===== config.mk =====
export PLATFORM = asap7
export DESIGN_NAME = id_ex_register_flat
export DESIGN_NICKNAME = d
export VERILOG_FILES = /design/src/rtl/id_ex_register_pkg.sv /design/src/rtl/id_ex_register_if.sv /design/src/rtl/id_ex_register_lu_hazard_detect.sv /design/src/rtl/id_ex_register.sv /design/src/flat_wrapper.sv
export SDC_FILE = /design/constraint.sdc
export NUM_CORES = 1
export LEC_CHECK = 0
export BUFFER_PORTS_ARGS = -buffer_cell BUFx2_ASAP7_75t_R
export CAP_MARGIN = 0
export CORE_UTILIZATION = 30
export CORNER = BC
export CTS_CLUSTER_DIAMETER = 15
export CTS_CLUSTER_SIZE = 28
export DETAILED_ROUTE_END_ITERATION = 10
export PLACE_DENSITY = 0.66
export RECOVER_POWER = 25
export SYNTH_ARGS = -nofsm -noshare
export SYNTH_HDL_FRONTEND = slang
export SYNTH_SLANG_ARGS = --single-unit

===== constraint.sdc =====
# times in ps, capacitances in fF
create_clock -name clk -period 335 [get_ports clk]
set_clock_uncertainty 15 [all_clocks]
set_input_delay 33.5 -clock clk [delete_from_list [all_inputs] [get_ports clk]]
set_output_delay 33.5 -clock clk [all_outputs]
set_load 1 [all_outputs]

===== src/rtl/id_ex_register_pkg.sv =====
// Shared definitions for the ID/EX stage: ALU op encoding, default widths,
// and the values that make up a pipeline bubble.
package id_ex_register_pkg;

  localparam int unsigned XLEN_DEF   = 64;
  localparam int unsigned REG_AW_DEF = 5;

  localparam logic [3:0] ALU_ADD  = 4'b0000;
  localparam logic [3:0] ALU_SUB  = 4'b0001;
  localparam logic [3:0] ALU_AND  = 4'b0010;
  localparam logic [3:0] ALU_OR   = 4'b0011;
  localparam logic [3:0] ALU_XOR  = 4'b0100;
  localparam logic [3:0] ALU_SRL  = 4'b0101;
  localparam logic [3:0] ALU_SLL  = 4'b0110;
  localparam logic [3:0] ALU_SRA  = 4'b0111;
  localparam logic [3:0] ALU_SLT  = 4'b1000;
  localparam logic [3:0] ALU_SLTU = 4'b1001;

  // A bubble is an all-zero slot that executes as an invalid ADD.
  localparam logic       BUBBLE_VALID = 1'b0;
  localparam logic [3:0] BUBBLE_ALUOP = ALU_ADD;

endpackage


===== src/rtl/id_ex_register_if.sv =====
// Decode-to-execute bundle: id_* fields and pipeline controls in, registered
// idex_* fields, hazard flag and bubble counter out.
interface id_ex_register_if #(
  parameter int unsigned XLEN   = id_ex_register_pkg::XLEN_DEF,
  parameter int unsigned REG_AW = id_ex_register_pkg::REG_AW_DEF,
  parameter int unsigned CNT_W  = 32
);
  logic              id_valid;
  logic [XLEN-1:0]   id_pc;
  logic [XLEN-1:0]   id_rs1_data;
  logic [XLEN-1:0]   id_rs2_data;
  logic [XLEN-1:0]   id_imm;
  logic [REG_AW-1:0] id_rs1;
  logic [REG_AW-1:0] id_rs2;
  logic [REG_AW-1:0] id_rd;
  logic [3:0]        id_aluop;
  logic              id_alusrc;
  logic              id_regwrite;
  logic              id_memread;
  logic              id_memwrite;
  logic              id_memtoreg;
  logic              id_branch;
  logic              stall;
  logic              flush;

  logic              idex_valid;
  logic [XLEN-1:0]   idex_pc;
  logic [XLEN-1:0]   idex_rs1_data;
  logic [XLEN-1:0]   idex_rs2_data;
  logic [XLEN-1:0]   idex_imm;
  logic [REG_AW-1:0] idex_rs1;
  logic [REG_AW-1:0] idex_rs2;
  logic [REG_AW-1:0] idex_rd;
  logic [3:0]        idex_aluop;
  logic              idex_alusrc;
  logic              idex_regwrite;
  logic              idex_memread;
  logic              idex_memwrite;
  logic              idex_memtoreg;
  logic              idex_branch;
  logic              load_use_hazard;
  logic [CNT_W-1:0]  bubble_count;

  modport master (
    output id_valid, id_pc, id_rs1_data, id_rs2_data, id_imm, id_rs1, id_rs2,
           id_rd, id_aluop, id_alusrc, id_regwrite, id_memread, id_memwrite,
           id_memtoreg, id_branch, stall, flush,
    input  idex_valid, idex_pc, idex_rs1_data, idex_rs2_data, idex_imm,
           idex_rs1, idex_rs2, idex_rd, idex_aluop, idex_alusrc, idex_regwrite,
           idex_memread, idex_memwrite, idex_memtoreg, idex_branch,
           load_use_hazard, bubble_count
  );

  modport slave (
    input  id_valid, id_pc, id_rs1_data, id_rs2_data, id_imm, id_rs1, id_rs2,
           id_rd, id_aluop, id_alusrc, id_regwrite, id_memread, id_memwrite,
           id_memtoreg, id_branch, stall, flush,
    output idex_valid, idex_pc, idex_rs1_data, idex_rs2_data, idex_imm,
           idex_rs1, idex_rs2, idex_rd, idex_aluop, idex_alusrc, idex_regwrite,
           idex_memread, idex_memwrite, idex_memtoreg, idex_branch,
           load_use_hazard, bubble_count
  );
endinterface


===== src/rtl/id_ex_register_lu_hazard_detect.sv =====
// Load-use comparator: a load sitting in ID/EX whose destination is read by
// the instruction currently in decode. Register x0 never hazards.
module lu_hazard_detect #(
  parameter int unsigned REG_AW = id_ex_register_pkg::REG_AW_DEF
) (
  input  logic              idex_valid_i,
  input  logic              idex_memread_i,
  input  logic [REG_AW-1:0] idex_rd_i,
  input  logic              id_valid_i,
  input  logic [REG_AW-1:0] id_rs1_i,
  input  logic [REG_AW-1:0] id_rs2_i,
  output logic              load_use_hazard_o
);
  // Pure combinational compare against the current ID/EX contents.
  always_comb begin
    load_use_hazard_o = idex_valid_i & idex_memread_i & (idex_rd_i != '0) &
                        id_valid_i & ((idex_rd_i == id_rs1_i) | (idex_rd_i == id_rs2_i));
  end
endmodule


===== src/rtl/id_ex_register.sv =====
// ID/EX pipeline register with stall, flush, automatic load-use bubble
// insertion and a saturating count of inserted bubbles.
module id_ex_register
  import id_ex_register_pkg::*;
#(
  parameter int unsigned XLEN           = XLEN_DEF,
  parameter int unsigned REG_AW         = REG_AW_DEF,
  parameter bit          AUTO_LU_BUBBLE = 1'b1,
  parameter int unsigned CNT_W          = 32
) (
  input logic              clk,
  input logic              rst_n,
  id_ex_register_if.slave  bus
);

  typedef struct packed {
    logic              valid;
    logic [XLEN-1:0]   pc;
    logic [XLEN-1:0]   rs1_data;
    logic [XLEN-1:0]   rs2_data;
    logic [XLEN-1:0]   imm;
    logic [REG_AW-1:0] rs1;
    logic [REG_AW-1:0] rs2;
    logic [REG_AW-1:0] rd;
    logic [3:0]        aluop;
    logic              alusrc;
    logic              regwrite;
    logic              memread;
    logic              memwrite;
    logic              memtoreg;
    logic              branch;
  } fields_t;

  fields_t          fields_q, fields_d, id_fields, bubble;
  logic [CNT_W-1:0] cnt_q, cnt_d;
  logic             count_bubble;
  logic             lu_hazard;

  lu_hazard_detect #(.REG_AW(REG_AW)) u_lu_hazard_detect (
    .idex_valid_i      (fields_q.valid),
    .idex_memread_i    (fields_q.memread),
    .idex_rd_i         (fields_q.rd),
    .id_valid_i        (bus.id_valid),
    .id_rs1_i          (bus.id_rs1),
    .id_rs2_i          (bus.id_rs2),
    .load_use_hazard_o (lu_hazard)
  );

  // Gather decode-side fields and build the bubble slot.
  always_comb begin
    id_fields          = '0;
    id_fields.valid    = bus.id_valid;
    id_fields.pc       = bus.id_pc;
    id_fields.rs1_data = bus.id_rs1_data;
    id_fields.rs2_data = bus.id_rs2_data;
    id_fields.imm      = bus.id_imm;
    id_fields.rs1      = bus.id_rs1;
    id_fields.rs2      = bus.id_rs2;
    id_fields.rd       = bus.id_rd;
    id_fields.aluop    = bus.id_aluop;
    id_fields.alusrc   = bus.id_alusrc;
    id_fields.regwrite = bus.id_regwrite;
    id_fields.memread  = bus.id_memread;
    id_fields.memwrite = bus.id_memwrite;
    id_fields.memtoreg = bus.id_memtoreg;
    id_fields.branch   = bus.id_branch;
    bubble             = '0;
    bubble.valid       = BUBBLE_VALID;
    bubble.aluop       = BUBBLE_ALUOP;
  end

  // Next-state selection: flush > stall > load-use bubble > capture.
  // An idle decode slot becomes a bubble but is not counted as inserted.
  always_comb begin
    fields_d     = fields_q;
    count_bubble = 1'b0;
    if (bus.flush) begin
      fields_d     = bubble;
      count_bubble = 1'b1;
    end else if (bus.stall) begin
      fields_d = fields_q;
    end else if (AUTO_LU_BUBBLE && lu_hazard) begin
      fields_d     = bubble;
      count_bubble = 1'b1;
    end else if (bus.id_valid) begin
      fields_d = id_fields;
    end else begin
      fields_d = bubble;
    end
    cnt_d = cnt_q;
    if (count_bubble && (cnt_q != '1)) begin
      cnt_d = cnt_q + CNT_W'(1);
    end
  end

  // Pipeline register and bubble counter, cleared asynchronously.
  always_ff @(posedge clk or negedge rst_n) begin
    if (!rst_n) begin
      fields_q <= '0;
      cnt_q    <= '0;
    end else begin
      fields_q <= fields_d;
      cnt_q    <= cnt_d;
    end
  end

  assign bus.idex_valid      = fields_q.valid;
  assign bus.idex_pc         = fields_q.pc;
  assign bus.idex_rs1_data   = fields_q.rs1_data;
  assign bus.idex_rs2_data   = fields_q.rs2_data;
  assign bus.idex_imm        = fields_q.imm;
  assign bus.idex_rs1        = fields_q.rs1;
  assign bus.idex_rs2        = fields_q.rs2;
  assign bus.idex_rd         = fields_q.rd;
  assign bus.idex_aluop      = fields_q.aluop;
  assign bus.idex_alusrc     = fields_q.alusrc;
  assign bus.idex_regwrite   = fields_q.regwrite;
  assign bus.idex_memread    = fields_q.memread;
  assign bus.idex_memwrite   = fields_q.memwrite;
  assign bus.idex_memtoreg   = fields_q.memtoreg;
  assign bus.idex_branch     = fields_q.branch;
  assign bus.load_use_hazard = lu_hazard;
  assign bus.bubble_count    = cnt_q;

endmodule


===== src/flat_wrapper.sv =====
// flat-port wrapper written by rule: the top's interface ports become plain ports
module id_ex_register_flat import id_ex_register_pkg::*;
#(
  parameter int unsigned XLEN           = XLEN_DEF,
  parameter int unsigned REG_AW         = REG_AW_DEF,
  parameter bit          AUTO_LU_BUBBLE = 1'b1,
  parameter int unsigned CNT_W          = 32
)
  (clk, rst_n, bus_id_valid, bus_id_pc, bus_id_rs1_data, bus_id_rs2_data, bus_id_imm, bus_id_rs1, bus_id_rs2, bus_id_rd, bus_id_aluop, bus_id_alusrc, bus_id_regwrite, bus_id_memread, bus_id_memwrite, bus_id_memtoreg, bus_id_branch, bus_stall, bus_flush, bus_idex_valid, bus_idex_pc, bus_idex_rs1_data, bus_idex_rs2_data, bus_idex_imm, bus_idex_rs1, bus_idex_rs2, bus_idex_rd, bus_idex_aluop, bus_idex_alusrc, bus_idex_regwrite, bus_idex_memread, bus_idex_memwrite, bus_idex_memtoreg, bus_idex_branch, bus_load_use_hazard, bus_bubble_count);
  id_ex_register_if #(.XLEN(XLEN), .REG_AW(REG_AW), .CNT_W(CNT_W)) bus_i ();
  input logic clk;
  input logic rst_n;
  input wire logic [$bits(bus_i.id_valid)-1:0] bus_id_valid;
  input wire logic [$bits(bus_i.id_pc)-1:0] bus_id_pc;
  input wire logic [$bits(bus_i.id_rs1_data)-1:0] bus_id_rs1_data;
  input wire logic [$bits(bus_i.id_rs2_data)-1:0] bus_id_rs2_data;
  input wire logic [$bits(bus_i.id_imm)-1:0] bus_id_imm;
  input wire logic [$bits(bus_i.id_rs1)-1:0] bus_id_rs1;
  input wire logic [$bits(bus_i.id_rs2)-1:0] bus_id_rs2;
  input wire logic [$bits(bus_i.id_rd)-1:0] bus_id_rd;
  input wire logic [$bits(bus_i.id_aluop)-1:0] bus_id_aluop;
  input wire logic [$bits(bus_i.id_alusrc)-1:0] bus_id_alusrc;
  input wire logic [$bits(bus_i.id_regwrite)-1:0] bus_id_regwrite;
  input wire logic [$bits(bus_i.id_memread)-1:0] bus_id_memread;
  input wire logic [$bits(bus_i.id_memwrite)-1:0] bus_id_memwrite;
  input wire logic [$bits(bus_i.id_memtoreg)-1:0] bus_id_memtoreg;
  input wire logic [$bits(bus_i.id_branch)-1:0] bus_id_branch;
  input wire logic [$bits(bus_i.stall)-1:0] bus_stall;
  input wire logic [$bits(bus_i.flush)-1:0] bus_flush;
  output wire logic [$bits(bus_i.idex_valid)-1:0] bus_idex_valid;
  output wire logic [$bits(bus_i.idex_pc)-1:0] bus_idex_pc;
  output wire logic [$bits(bus_i.idex_rs1_data)-1:0] bus_idex_rs1_data;
  output wire logic [$bits(bus_i.idex_rs2_data)-1:0] bus_idex_rs2_data;
  output wire logic [$bits(bus_i.idex_imm)-1:0] bus_idex_imm;
  output wire logic [$bits(bus_i.idex_rs1)-1:0] bus_idex_rs1;
  output wire logic [$bits(bus_i.idex_rs2)-1:0] bus_idex_rs2;
  output wire logic [$bits(bus_i.idex_rd)-1:0] bus_idex_rd;
  output wire logic [$bits(bus_i.idex_aluop)-1:0] bus_idex_aluop;
  output wire logic [$bits(bus_i.idex_alusrc)-1:0] bus_idex_alusrc;
  output wire logic [$bits(bus_i.idex_regwrite)-1:0] bus_idex_regwrite;
  output wire logic [$bits(bus_i.idex_memread)-1:0] bus_idex_memread;
  output wire logic [$bits(bus_i.idex_memwrite)-1:0] bus_idex_memwrite;
  output wire logic [$bits(bus_i.idex_memtoreg)-1:0] bus_idex_memtoreg;
  output wire logic [$bits(bus_i.idex_branch)-1:0] bus_idex_branch;
  output wire logic [$bits(bus_i.load_use_hazard)-1:0] bus_load_use_hazard;
  output wire logic [$bits(bus_i.bubble_count)-1:0] bus_bubble_count;
  assign bus_i.id_valid = bus_id_valid;
  assign bus_i.id_pc = bus_id_pc;
  assign bus_i.id_rs1_data = bus_id_rs1_data;
  assign bus_i.id_rs2_data = bus_id_rs2_data;
  assign bus_i.id_imm = bus_id_imm;
  assign bus_i.id_rs1 = bus_id_rs1;
  assign bus_i.id_rs2 = bus_id_rs2;
  assign bus_i.id_rd = bus_id_rd;
  assign bus_i.id_aluop = bus_id_aluop;
  assign bus_i.id_alusrc = bus_id_alusrc;
  assign bus_i.id_regwrite = bus_id_regwrite;
  assign bus_i.id_memread = bus_id_memread;
  assign bus_i.id_memwrite = bus_id_memwrite;
  assign bus_i.id_memtoreg = bus_id_memtoreg;
  assign bus_i.id_branch = bus_id_branch;
  assign bus_i.stall = bus_stall;
  assign bus_i.flush = bus_flush;
  assign bus_idex_valid = bus_i.idex_valid;
  assign bus_idex_pc = bus_i.idex_pc;
  assign bus_idex_rs1_data = bus_i.idex_rs1_data;
  assign bus_idex_rs2_data = bus_i.idex_rs2_data;
  assign bus_idex_imm = bus_i.idex_imm;
  assign bus_idex_rs1 = bus_i.idex_rs1;
  assign bus_idex_rs2 = bus_i.idex_rs2;
  assign bus_idex_rd = bus_i.idex_rd;
  assign bus_idex_aluop = bus_i.idex_aluop;
  assign bus_idex_alusrc = bus_i.idex_alusrc;
  assign bus_idex_regwrite = bus_i.idex_regwrite;
  assign bus_idex_memread = bus_i.idex_memread;
  assign bus_idex_memwrite = bus_i.idex_memwrite;
  assign bus_idex_memtoreg = bus_i.idex_memtoreg;
  assign bus_idex_branch = bus_i.idex_branch;
  assign bus_load_use_hazard = bus_i.load_use_hazard;
  assign bus_bubble_count = bus_i.bubble_count;
  id_ex_register #(.XLEN(XLEN), .REG_AW(REG_AW), .AUTO_LU_BUBBLE(AUTO_LU_BUBBLE), .CNT_W(CNT_W)) u_core (.clk(clk), .rst_n(rst_n), .bus(bus_i));
endmodule

After elaboration in Yosys (flattened, before gate mapping)

Index checks and enable logic that the tools add are counted.

Bits of input ports: 286
Word-level logic and storage cells: 35
Output and inout bits: 315
Register bits: 314

Bitwise gates (word level): 5
Muxes and demuxes: 7
$add $sub $neg: 1
Equal/unequal tests: 4
Reduce and logical (&&, ||, !) cells: 2

Operator list:

| cell                  | number |
|---|---|
| $mux 282              | 4 |
| $add 32x1->32 const B | 1 |
| $ne 32x32->1 const B  | 1 |
| $eq 5x5->1            | 2 |
| $reduce_bool 5->1     | 1 |
| $and 1x1->1           | 4 |
| $mux 1                | 3 |
| $ne 2x1->1 const B    | 1 |
| $logic_and 1x1->1     | 1 |
| $or 1x1->1            | 1 |

Longest topological paths before layout

Gate-level depths: netlist (run 1).

Word-level depth: 8
Mapped depth: 9
Depth with buffers taken out: 6

Cells and area by module

Synthesis (run 1) repeated with hierarchy kept, for this count alone.

Cells, all modules: 1128
Area, all modules: 186.405 um2

Modules (own cells, without submodules):

| module           | area each (um2) | sequential area each (um2) | cells each | instances |
|---|---|---|---|---|
| id_ex_register   | 184.189         | 119.031                    | 1113       | 1 |
| lu_hazard_detect | 2.216           | 0.000                      | 15         | 1 |

Least setup slack after synthesis (run 1)

Ideal clock, no wire load.

Path type: reg2reg
Start point: register u_core.cnt_q[1] (netlist: u_core.bus.bubble_count[1])
End point: register u_core.cnt_q[7] (netlist: u_core.bus.bubble_count[7])
Arrival time: 274.4 ps
Clock period less this slack: 304.6 ps
Library setup time: 15.2 ps
Cell stages (with the launch flop): 10
Buffers on the path: 3
Slack: 30.4 ps
Data required time: 304.8 ps
Cell sequence: DFFASRHQNx1 > OR5x1 > OR5x1 > BUFx6f > OR4x1 > BUFx6f > OAI22x1 > BUFx6f > OR3x1 > XNOR2x1

Longest elaborated chain between the ends: 2
Elaborated cells on any way between the ends: 3
Classes of those cells: add/sub (1); eq/ne (1); reduce/logical (1)

Ends and longest elaborated chain:

| what                                                  | line                  | source |
|---|---|---|
| start, declared                                       | id_ex_register.sv:35  | `logic [CNT_W-1:0] cnt_q, cnt_d;` |
| start signal, assigned                                | id_ex_register.sv:103 | `cnt_q <= cnt_d;` |
| branches (longest 2 deep; another with $add 32x1->32) | n/a                   |  |

Parallel ways; which one is timed is not known.
A chain may end at the register's enable or synchronous reset.

Worst setup path in the final report (run 1)

Start point: register u_core.cnt_q[1] (netlist: u_core.bus.bubble_count[1])
End point: register u_core.cnt_q[23] (netlist: u_core.bus.bubble_count[23])

Same word-level chain as after synthesis.

==> results.md, run 1 <==
- Vias: a little over 20000
- Outcome: finished, violations left
- FMAX: between 3000 and 4000 MHz
- Top cells by count, synth: 316 x INVx1, 314 x DFFASRHQNx1, 281 x AO32x1
- Crit. End Element: flip-flop
- Synth top area share: 0.636
- Synth Warn #: 1
- Hold Path Depth: 5
- H-tree depth: 1
- Port-buffer cells: 600
- Total inserted antenna cells: 0
- Hold Path Class: in -> reg
- Count leader, synth: INVx1
- Total GRT Usage: 0.0961
- CTS Root Cell: BUFx8
- Failing checks: hold timing
- FP Rows: 92
- Dpl hpwl: 4080 microns
- TNS Setup: 0 ps
- Share of cells above drive strength 1: 0.561
- Maximum vdd drop: 0.00417 V
- DR WL M4: 1150 microns
- Core area: around 600 sq um
- Hold Crit Start: bus_id_rs1_data[58]
- Mean routed wirelength per cell: about 2.3 microns
- Maximum fanout along the worst path: 26
- Leakage power: between 150 and 200 nW
- Worst r2r src: u_core.bus.bubble_count[1]$_DFFE_PN0P_
- Final cell count without fillers: 3129
- Main synth FF type: DFFASRHQNx1
- Tcrit/Tclk final: 0.959
- First DRT Iteration DRCs: 737
- Die X: 27.0 microns
- Synth area leader: DFFASRHQNx1
- RSZ-0062 raised after global routing: no
- Largest net degree at the start of global routing: 125
- Antenna Nets Post-Route: 0
- DRC viols: 0
- Filler cell count: 2485
- CP arrival: about 360 ps
- Post_cts resized: 0
- Min cycle time layout: 321 ps
- Worst Setup Path Type: reg -> reg
- Final hold vios: 69
- Initial Util: 0.303
- Full die area: 727 sq um
- Final wirelength: 7040 microns
- Final setup violation count: 0
- Clock-pin slew on the worst setup and hold paths: 20 ps
- Power per cell area: 7950 nW/um^2
- Syn_area_per_cell: 0.166 sq um
- Postcts setup bufs: 0
- Sequential cell area fraction in the yosys report: 0.636
- Post-Syn Area: 187 sq um
- Post-cts hold buffer count: 435
- WL M2: 1950 microns
- Placed insts: 2154
- Critical Path RT: 373 ps
- Synth Instances: 1124
- Vias per cell: 6.55
- Unique cell type count in the Yosys netlist: 27
- Global route overflow: 0
- Clk Latency, worst-skew pair: roughly 65 ps
- R2r endpoint: u_core.bus.bubble_count[23]$_DFFE_PN0P_
- CTS tree: done
- M3 routed WL: 3610 microns
- Synthesis-to-finish area growth: 71.2%
- DRT Pass-1 Iters: 5
- FF+latch count, synth: approximately 310
- Die Span Y: 27.0 microns
- Worst-Margin Slew: 295 ps
- R2r setup slk: approximately 14 ps
- Nets: about 3200
- Ys async rst share: 1.00
- Maxcap violations: 0
- Clock Tree Buf Depth: 3
- WHS Endpoint: u_core.bus.idex_rs1_data[58]$_DFFE_PN0P_
- Total CTS buffers: 15
- Setup crit start kind: flip-flop
- First-pass GRT wire length: around 9200 microns
- CTS Sinks: 314
- Top post-synthesis cells by area: DFFASRHQNx1 64%, AO32x1 18%, INVx1 7.4%, BUFx2 3.7%, XNOR2x2 1.5%
- Rel. slew slack: 0.0773
- Worst r2r path cells: 7
- Io pins: about 600
- Final GP Congestion: 0.582
- Final-report max-slew violation count: 0
- Vias in the first global route: between 15000 and 20000
- Hold Slack: -4.44 ps
-- flip-flops by register name, summed over array words and instances, names as in the netlist, 4 cells and up --
name and count:
u_core.bus.bubble_count 32, u_core.bus.idex_aluop 4, u_core.bus.idex_imm 64, u_core.bus.idex_pc 64, u_core.bus.idex_rd 5, u_core.bus.idex_rs1 5, u_core.bus.idex_rs1_data 64, u_core.bus.idex_rs2 5
u_core.bus.idex_rs2_data 64
-- metal layers --
metal,track usage,part of all wire
M2,0.203,0.28
M3,0.188,0.51
M4,0.0481,0.16
M5,0.0359,0.046
M6,0,0
M7,0,0
-- where the power goes --
group	switching [W]	internal, W
registers	0.0000397	0.000966
logic	0.000314	0.000373
clock network	0.000476	0.000378
total	0.000829	0.00172
-- worst max-delay path, stage by stage, from the launching register on --
cell and delay [ps]:
DFFASRHQNx1 57, OR5x1 47, OR5x1 38, OR4x1 44, OAI22x1 21, BUFx6f 23, OR5x1 27, XNOR2x2 21
-- cell families after synthesis --
family,after synthesis,share of synthesized area
DFF,314,0.636
other,1,0.000234
AOI/OAI and AO/OA,302,0.188
xor gates and xnor gates,27,0.0239
and+or+nand+nor,66,0.0381
buffers and inverters,414,0.114
-- per-stage QoR --
step	total power, W	setup WS, ps	utilization	instance area, sq um	hold slack [ps]
after floorplan	0.00126	30.4	-	201	1.60
after global routing	0.00262	11.7	0.518	320	-5.69
after CTS	0.00241	23.7	0.456	282	-39.9
after global placement	0.00147	30.3	0.398	246	25.2
final	0.00255	13.9	0.518	320	-4.44
after detailed placement	0.00147	25.8	0.398	246	25.5
-- worst max path at each step --
stage / from / endpoint / slack, ps / cells past startpoint
finish: u_core.bus.bubble_count[1]$_DFFE_PN0P_ / u_core.bus.bubble_count[23]$_DFFE_PN0P_ / 14 / 7
CTS: u_core.bus.bubble_count[1]$_DFFE_PN0P_ / u_core.bus.bubble_count[4]$_DFFE_PN0P_ / 24 / 7
global route: u_core.bus.idex_rd[4]$_DFFE_PN0P_ / u_core.bus.idex_pc[40]$_DFFE_PN0P_ / 12 / 7
global placement: u_core.bus.bubble_count[1]$_DFFE_PN0P_ / u_core.bus.bubble_count[4]$_DFFE_PN0P_ / 30 / 7
detailed placement: u_core.bus.bubble_count[1]$_DFFE_PN0P_ / u_core.bus.bubble_count[4]$_DFFE_PN0P_ / 26 / 7
floorplan: u_core.bus.bubble_count[1]$_DFFE_PN0P_ / u_core.bus.bubble_count[7]$_DFFE_PN0P_ / 30 / 9
-- layout by cell type (no fill, tap or decap), types with 7 or more instances in the layout --
cell type,Yosys,routed
AO32x1,281,281
BUFx16f,0,13
BUFx2,94,1563
BUFx3,0,17
BUFx6f,4,7
DFFASRHQNx1,314,314
INVx1,316,315
OA21x2,8,8
OR3x1,20,20
OR4x1,7,7
OR5x1,9,9
TIEHIx1,1,314
XNOR2x1,10,10
XNOR2x2,17,17
-- area by class of cell --
class                           instances  area, sq um  share of cell area
Sequential cell                       314          119               0.372
Timing Repair Buffer                 1589          117               0.365
Tie cell                              314         13.7              0.0429
Clock buffer                           15         4.37              0.0137
Inverter                              316         13.9              0.0432
Multi-Input combinational cell        395         46.8               0.146
Tap cell                              184         5.37              0.0167
Clock inverter                          2        0.306            0.000956
No activity file was read; power rests on OpenSTA's default activity.
==> run 2, diff against run 1 <==
--- a/config.mk
+++ b/config.mk
@@ -7,11 +7,13 @@
 export LEC_CHECK = 0
 export BUFFER_PORTS_ARGS = -buffer_cell BUFx2_ASAP7_75t_R
 export CAP_MARGIN = 0
+export CORE_ASPECT_RATIO = 1.5
 export CORE_UTILIZATION = 30
 export CORNER = BC
 export CTS_CLUSTER_DIAMETER = 15
 export CTS_CLUSTER_SIZE = 28
 export DETAILED_ROUTE_END_ITERATION = 10
+export GPL_ROUTABILITY_DRIVEN = 0
 export PLACE_DENSITY = 0.66
 export RECOVER_POWER = 25
 export SYNTH_ARGS = -nofsm -noshare
==> run 2 against run 1 <==
Effect of this change:
- the run ends with hold timing, slew limit unresolved
- largest power group unchanged
- total power is 0.29% higher
- critical path type unchanged
- first-iteration DRC count is 25% lower
- critical path depth did not move
- cell area up 0.80%
==> results.md, run 2 (synthesis results as in run 1) <==
- Outcome: finished, violations left
- Failing checks: hold timing, slew limit
- Post-Route Utilization: 0.525 (+0.00648)
- Total inserted antenna cells: 0 (unchanged)
- Leakage power: 155 nW (+0.36%)
- Worst-Margin Slew: 388 ps (+92.6 ps)
- Maximum vdd drop: 0.00436 V (+4.6%)
- Final instance area: 323 sq um (+0.80%)
- FP Rows: 112 (+22%)
- M3 routed WL: 3560 microns (-1.4%)
- First-pass GRT wire length: 8960 microns (-2.2%)
- Maximum fanout along the worst path: 26 (unchanged)
- Final hold vios: 33 (-52%)
- Most frequent cells in the layout: 1586 x BUFx2, 315 x INVx1, 314 x DFFASRHQNx1, 314 x TIEHIx1, 281 x AO32x1
- Tcrit/Tclk final: 0.948 (-0.0110)
- CTS Sinks: 314 (unchanged)
- Post-route total power: 0.00255 W (+0.29%)
- RSZ-0062 raised after global routing: no
- Total CTS buffers: 15 (unchanged)
- Io pins: 601 (unchanged)
- R2r setup slk: 18 ps (+4 ps)
- Mean routed wirelength per cell: 2.20 microns (-2.3%)
- Antenna Nets Post-Route: 0 (unchanged)
- WL M2: 1960 microns (+0.41%)
- First DRT Iteration DRCs: 555 (-25%)
- TNS Setup: 0 ps (unchanged)
- Final setup violation count: 0 (unchanged)
- Maxcap violations: 0 (unchanged)
- Critical Path RT: 374 ps (about the same)
- R2r endpoint: u_core.bus.bubble_count[23]$_DFFE_PN0P_
- DRC viols: 0 (unchanged)
- WHS Endpoint: u_core.bus.idex_rs1_data[47]$_DFFE_PN0P_
- Nets: 3251 (+0.62%)
- Total GRT Usage: 0.0941 (-0.00205)
- Clock-pin slew on the worst setup and hold paths: 16 ps (-4 ps)
- Crit. End Element: flip-flop
- Vias: 20600 (+0.47%)
- Worst r2r path cells: 7 (unchanged)
- Rel. slew slack: -0.212 (-0.289)
- Die X: 22.4 microns (-17%)
- Dpl cell area: 247 sq um (+0.51%)
- Core area: 616 sq um (-0.44%)
- Synthesis-to-finish area growth: 72.6%
- Hold Path Depth: 5 (unchanged)
- Global route overflow: 0 (unchanged)
- Top Metal Used: M7
- Filler cell count: 2323 (-6.5%)
- FMAX: 3150 MHz (+1.2%)
- Final-report max-slew violation count: 64 (+64)
- Power per cell area: 7910 nW/um^2 (-0.51%)
- Die Span Y: 32.6 microns (+21%)
- CTS Root Cell: BUFx8
- CP arrival: 356 ps (-3 ps)
- Worst Setup Path Type: reg -> reg
- Min cycle time layout: 317 ps (-3.68 ps)
- Clk Latency, worst-skew pair: 68 ps (+3 ps)
- DRT Pass-1 Iters: 4 (-1)
- Hold Slack: -2.90 ps (+1.53 ps)
- Initial Util: 0.304 (+0.00135)
- Vias per cell: 6.46 (-1.4%)
- Share of cells above drive strength 1: 0.564 (+0.00296)
- Hold Path Class: in -> reg
- CTS tree: done
- Clock Tree Buf Depth: 3 (unchanged)
- Setup crit start kind: flip-flop
- Final wirelength: 7010 microns (-0.44%)
- Dpl hpwl: 4140 microns (+1.6%)
- Placed insts: 2195 (+1.9%)
- Largest net degree at the start of global routing: 130 (+4.0%)
- Port-buffer cells: 600 (unchanged)
- H-tree depth: 1 (unchanged)
- Worst r2r src: u_core.bus.bubble_count[1]$_DFFE_PN0P_
- Final cell count without fillers: 3189 (+1.9%)
- Full die area: 730 sq um (+0.29%)
- Hold Crit Start: bus_id_rs1_data[47]
- DR WL M4: 1110 microns (-3.0%)
- Most common cell after layout, fill and taps aside: BUFx2
- Vias in the first global route: 16400 (-1.4%)
run 2: cell count changes in the layout (fill, tap and decap cells not counted), sizes merged:
cell / previous run / this run
CKINVDC: 0 / 1
BUF: 1604 / 1624
INV: 318 / 317
run 2: worst max-delay path, stage by stage (launching register included):
cell         delay [ps]
DFFASRHQNx1          57
OR5x1                47
OR5x1                40
OR4x1                45
OAI22x1              20
BUFx6f               27
OR5x1                26
XNOR2x2              21
run 2: timing repair:
item                                    4_1_cts  5_1_grt
setup buffers                                 0        0
endpoints found under the setup margin        0        0
hold buffers                                445      532
hold endpoints to repair                    357      281
run 2: per-layer routing:
metal / global-route usage / vias to the layer above
M1: - / 7251
M2: 0.193 / 10700
M3: 0.193 / 2246
M4: 0.0400 / 361
M5: 0.0352 / 6
M6: 0 / 4
M7: 0.000605 / -
run 2: worst max-delay path by stage:
stage,from,endpoint,slack (ps),cells after the start
after floorplan,u_core.bus.bubble_count[1]$_DFFE_PN0P_,u_core.bus.bubble_count[7]$_DFFE_PN0P_,30,9
after global placement,u_core.bus.bubble_count[1]$_DFFE_PN0P_,u_core.bus.bubble_count[4]$_DFFE_PN0P_,28,7
after detailed placement,u_core.bus.bubble_count[1]$_DFFE_PN0P_,u_core.bus.bubble_count[23]$_DFFE_PN0P_,24,7
after CTS,u_core.bus.bubble_count[1]$_DFFE_PN0P_,u_core.bus.bubble_count[23]$_DFFE_PN0P_,19,7
after global routing,u_core.bus.bubble_count[1]$_DFFE_PN0P_,u_core.bus.bubble_count[23]$_DFFE_PN0P_,8,7
final,u_core.bus.bubble_count[1]$_DFFE_PN0P_,u_core.bus.bubble_count[23]$_DFFE_PN0P_,18,7
run 2: report_power, final:
part / leakage, nW / internal (W) / switching (W) / total [W]
sequential: 32.8 / 0.000967 / 0.0000400 / 0.00101
combinational: 117 / 0.000376 / 0.000313 / 0.000689
clock: 4.77 / 0.000381 / 0.000476 / 0.000857
run 2: metrics by stage:
| step | setup slack (ps) | hold slack (ps) |
|---|---|---|
| 2_1_floorplan | 30.4 | 1.60 |
| 3_3_place_gp | 28.1 | 24.6 |
| 3_5_place_dp | 23.6 | 25.0 |
| 4_1_cts | 18.8 | -40.7 |
| 5_1_grt | 7.89 | -7.24 |
| 6_report | 17.6 | -2.90 |
run 2: area by class of cell:
cell class	instances	area (sq um)	share of cell area
clock buffers	15	4.37	0.0135
clock inverters	2	0.583	0.00181
inverters	316	13.9	0.0429
multi-input cells	395	46.8	0.145
flip-flops and latches	314	119	0.369
well taps	224	6.53	0.0202
tie cells	314	13.7	0.0425
repair buffers	1609	118	0.365
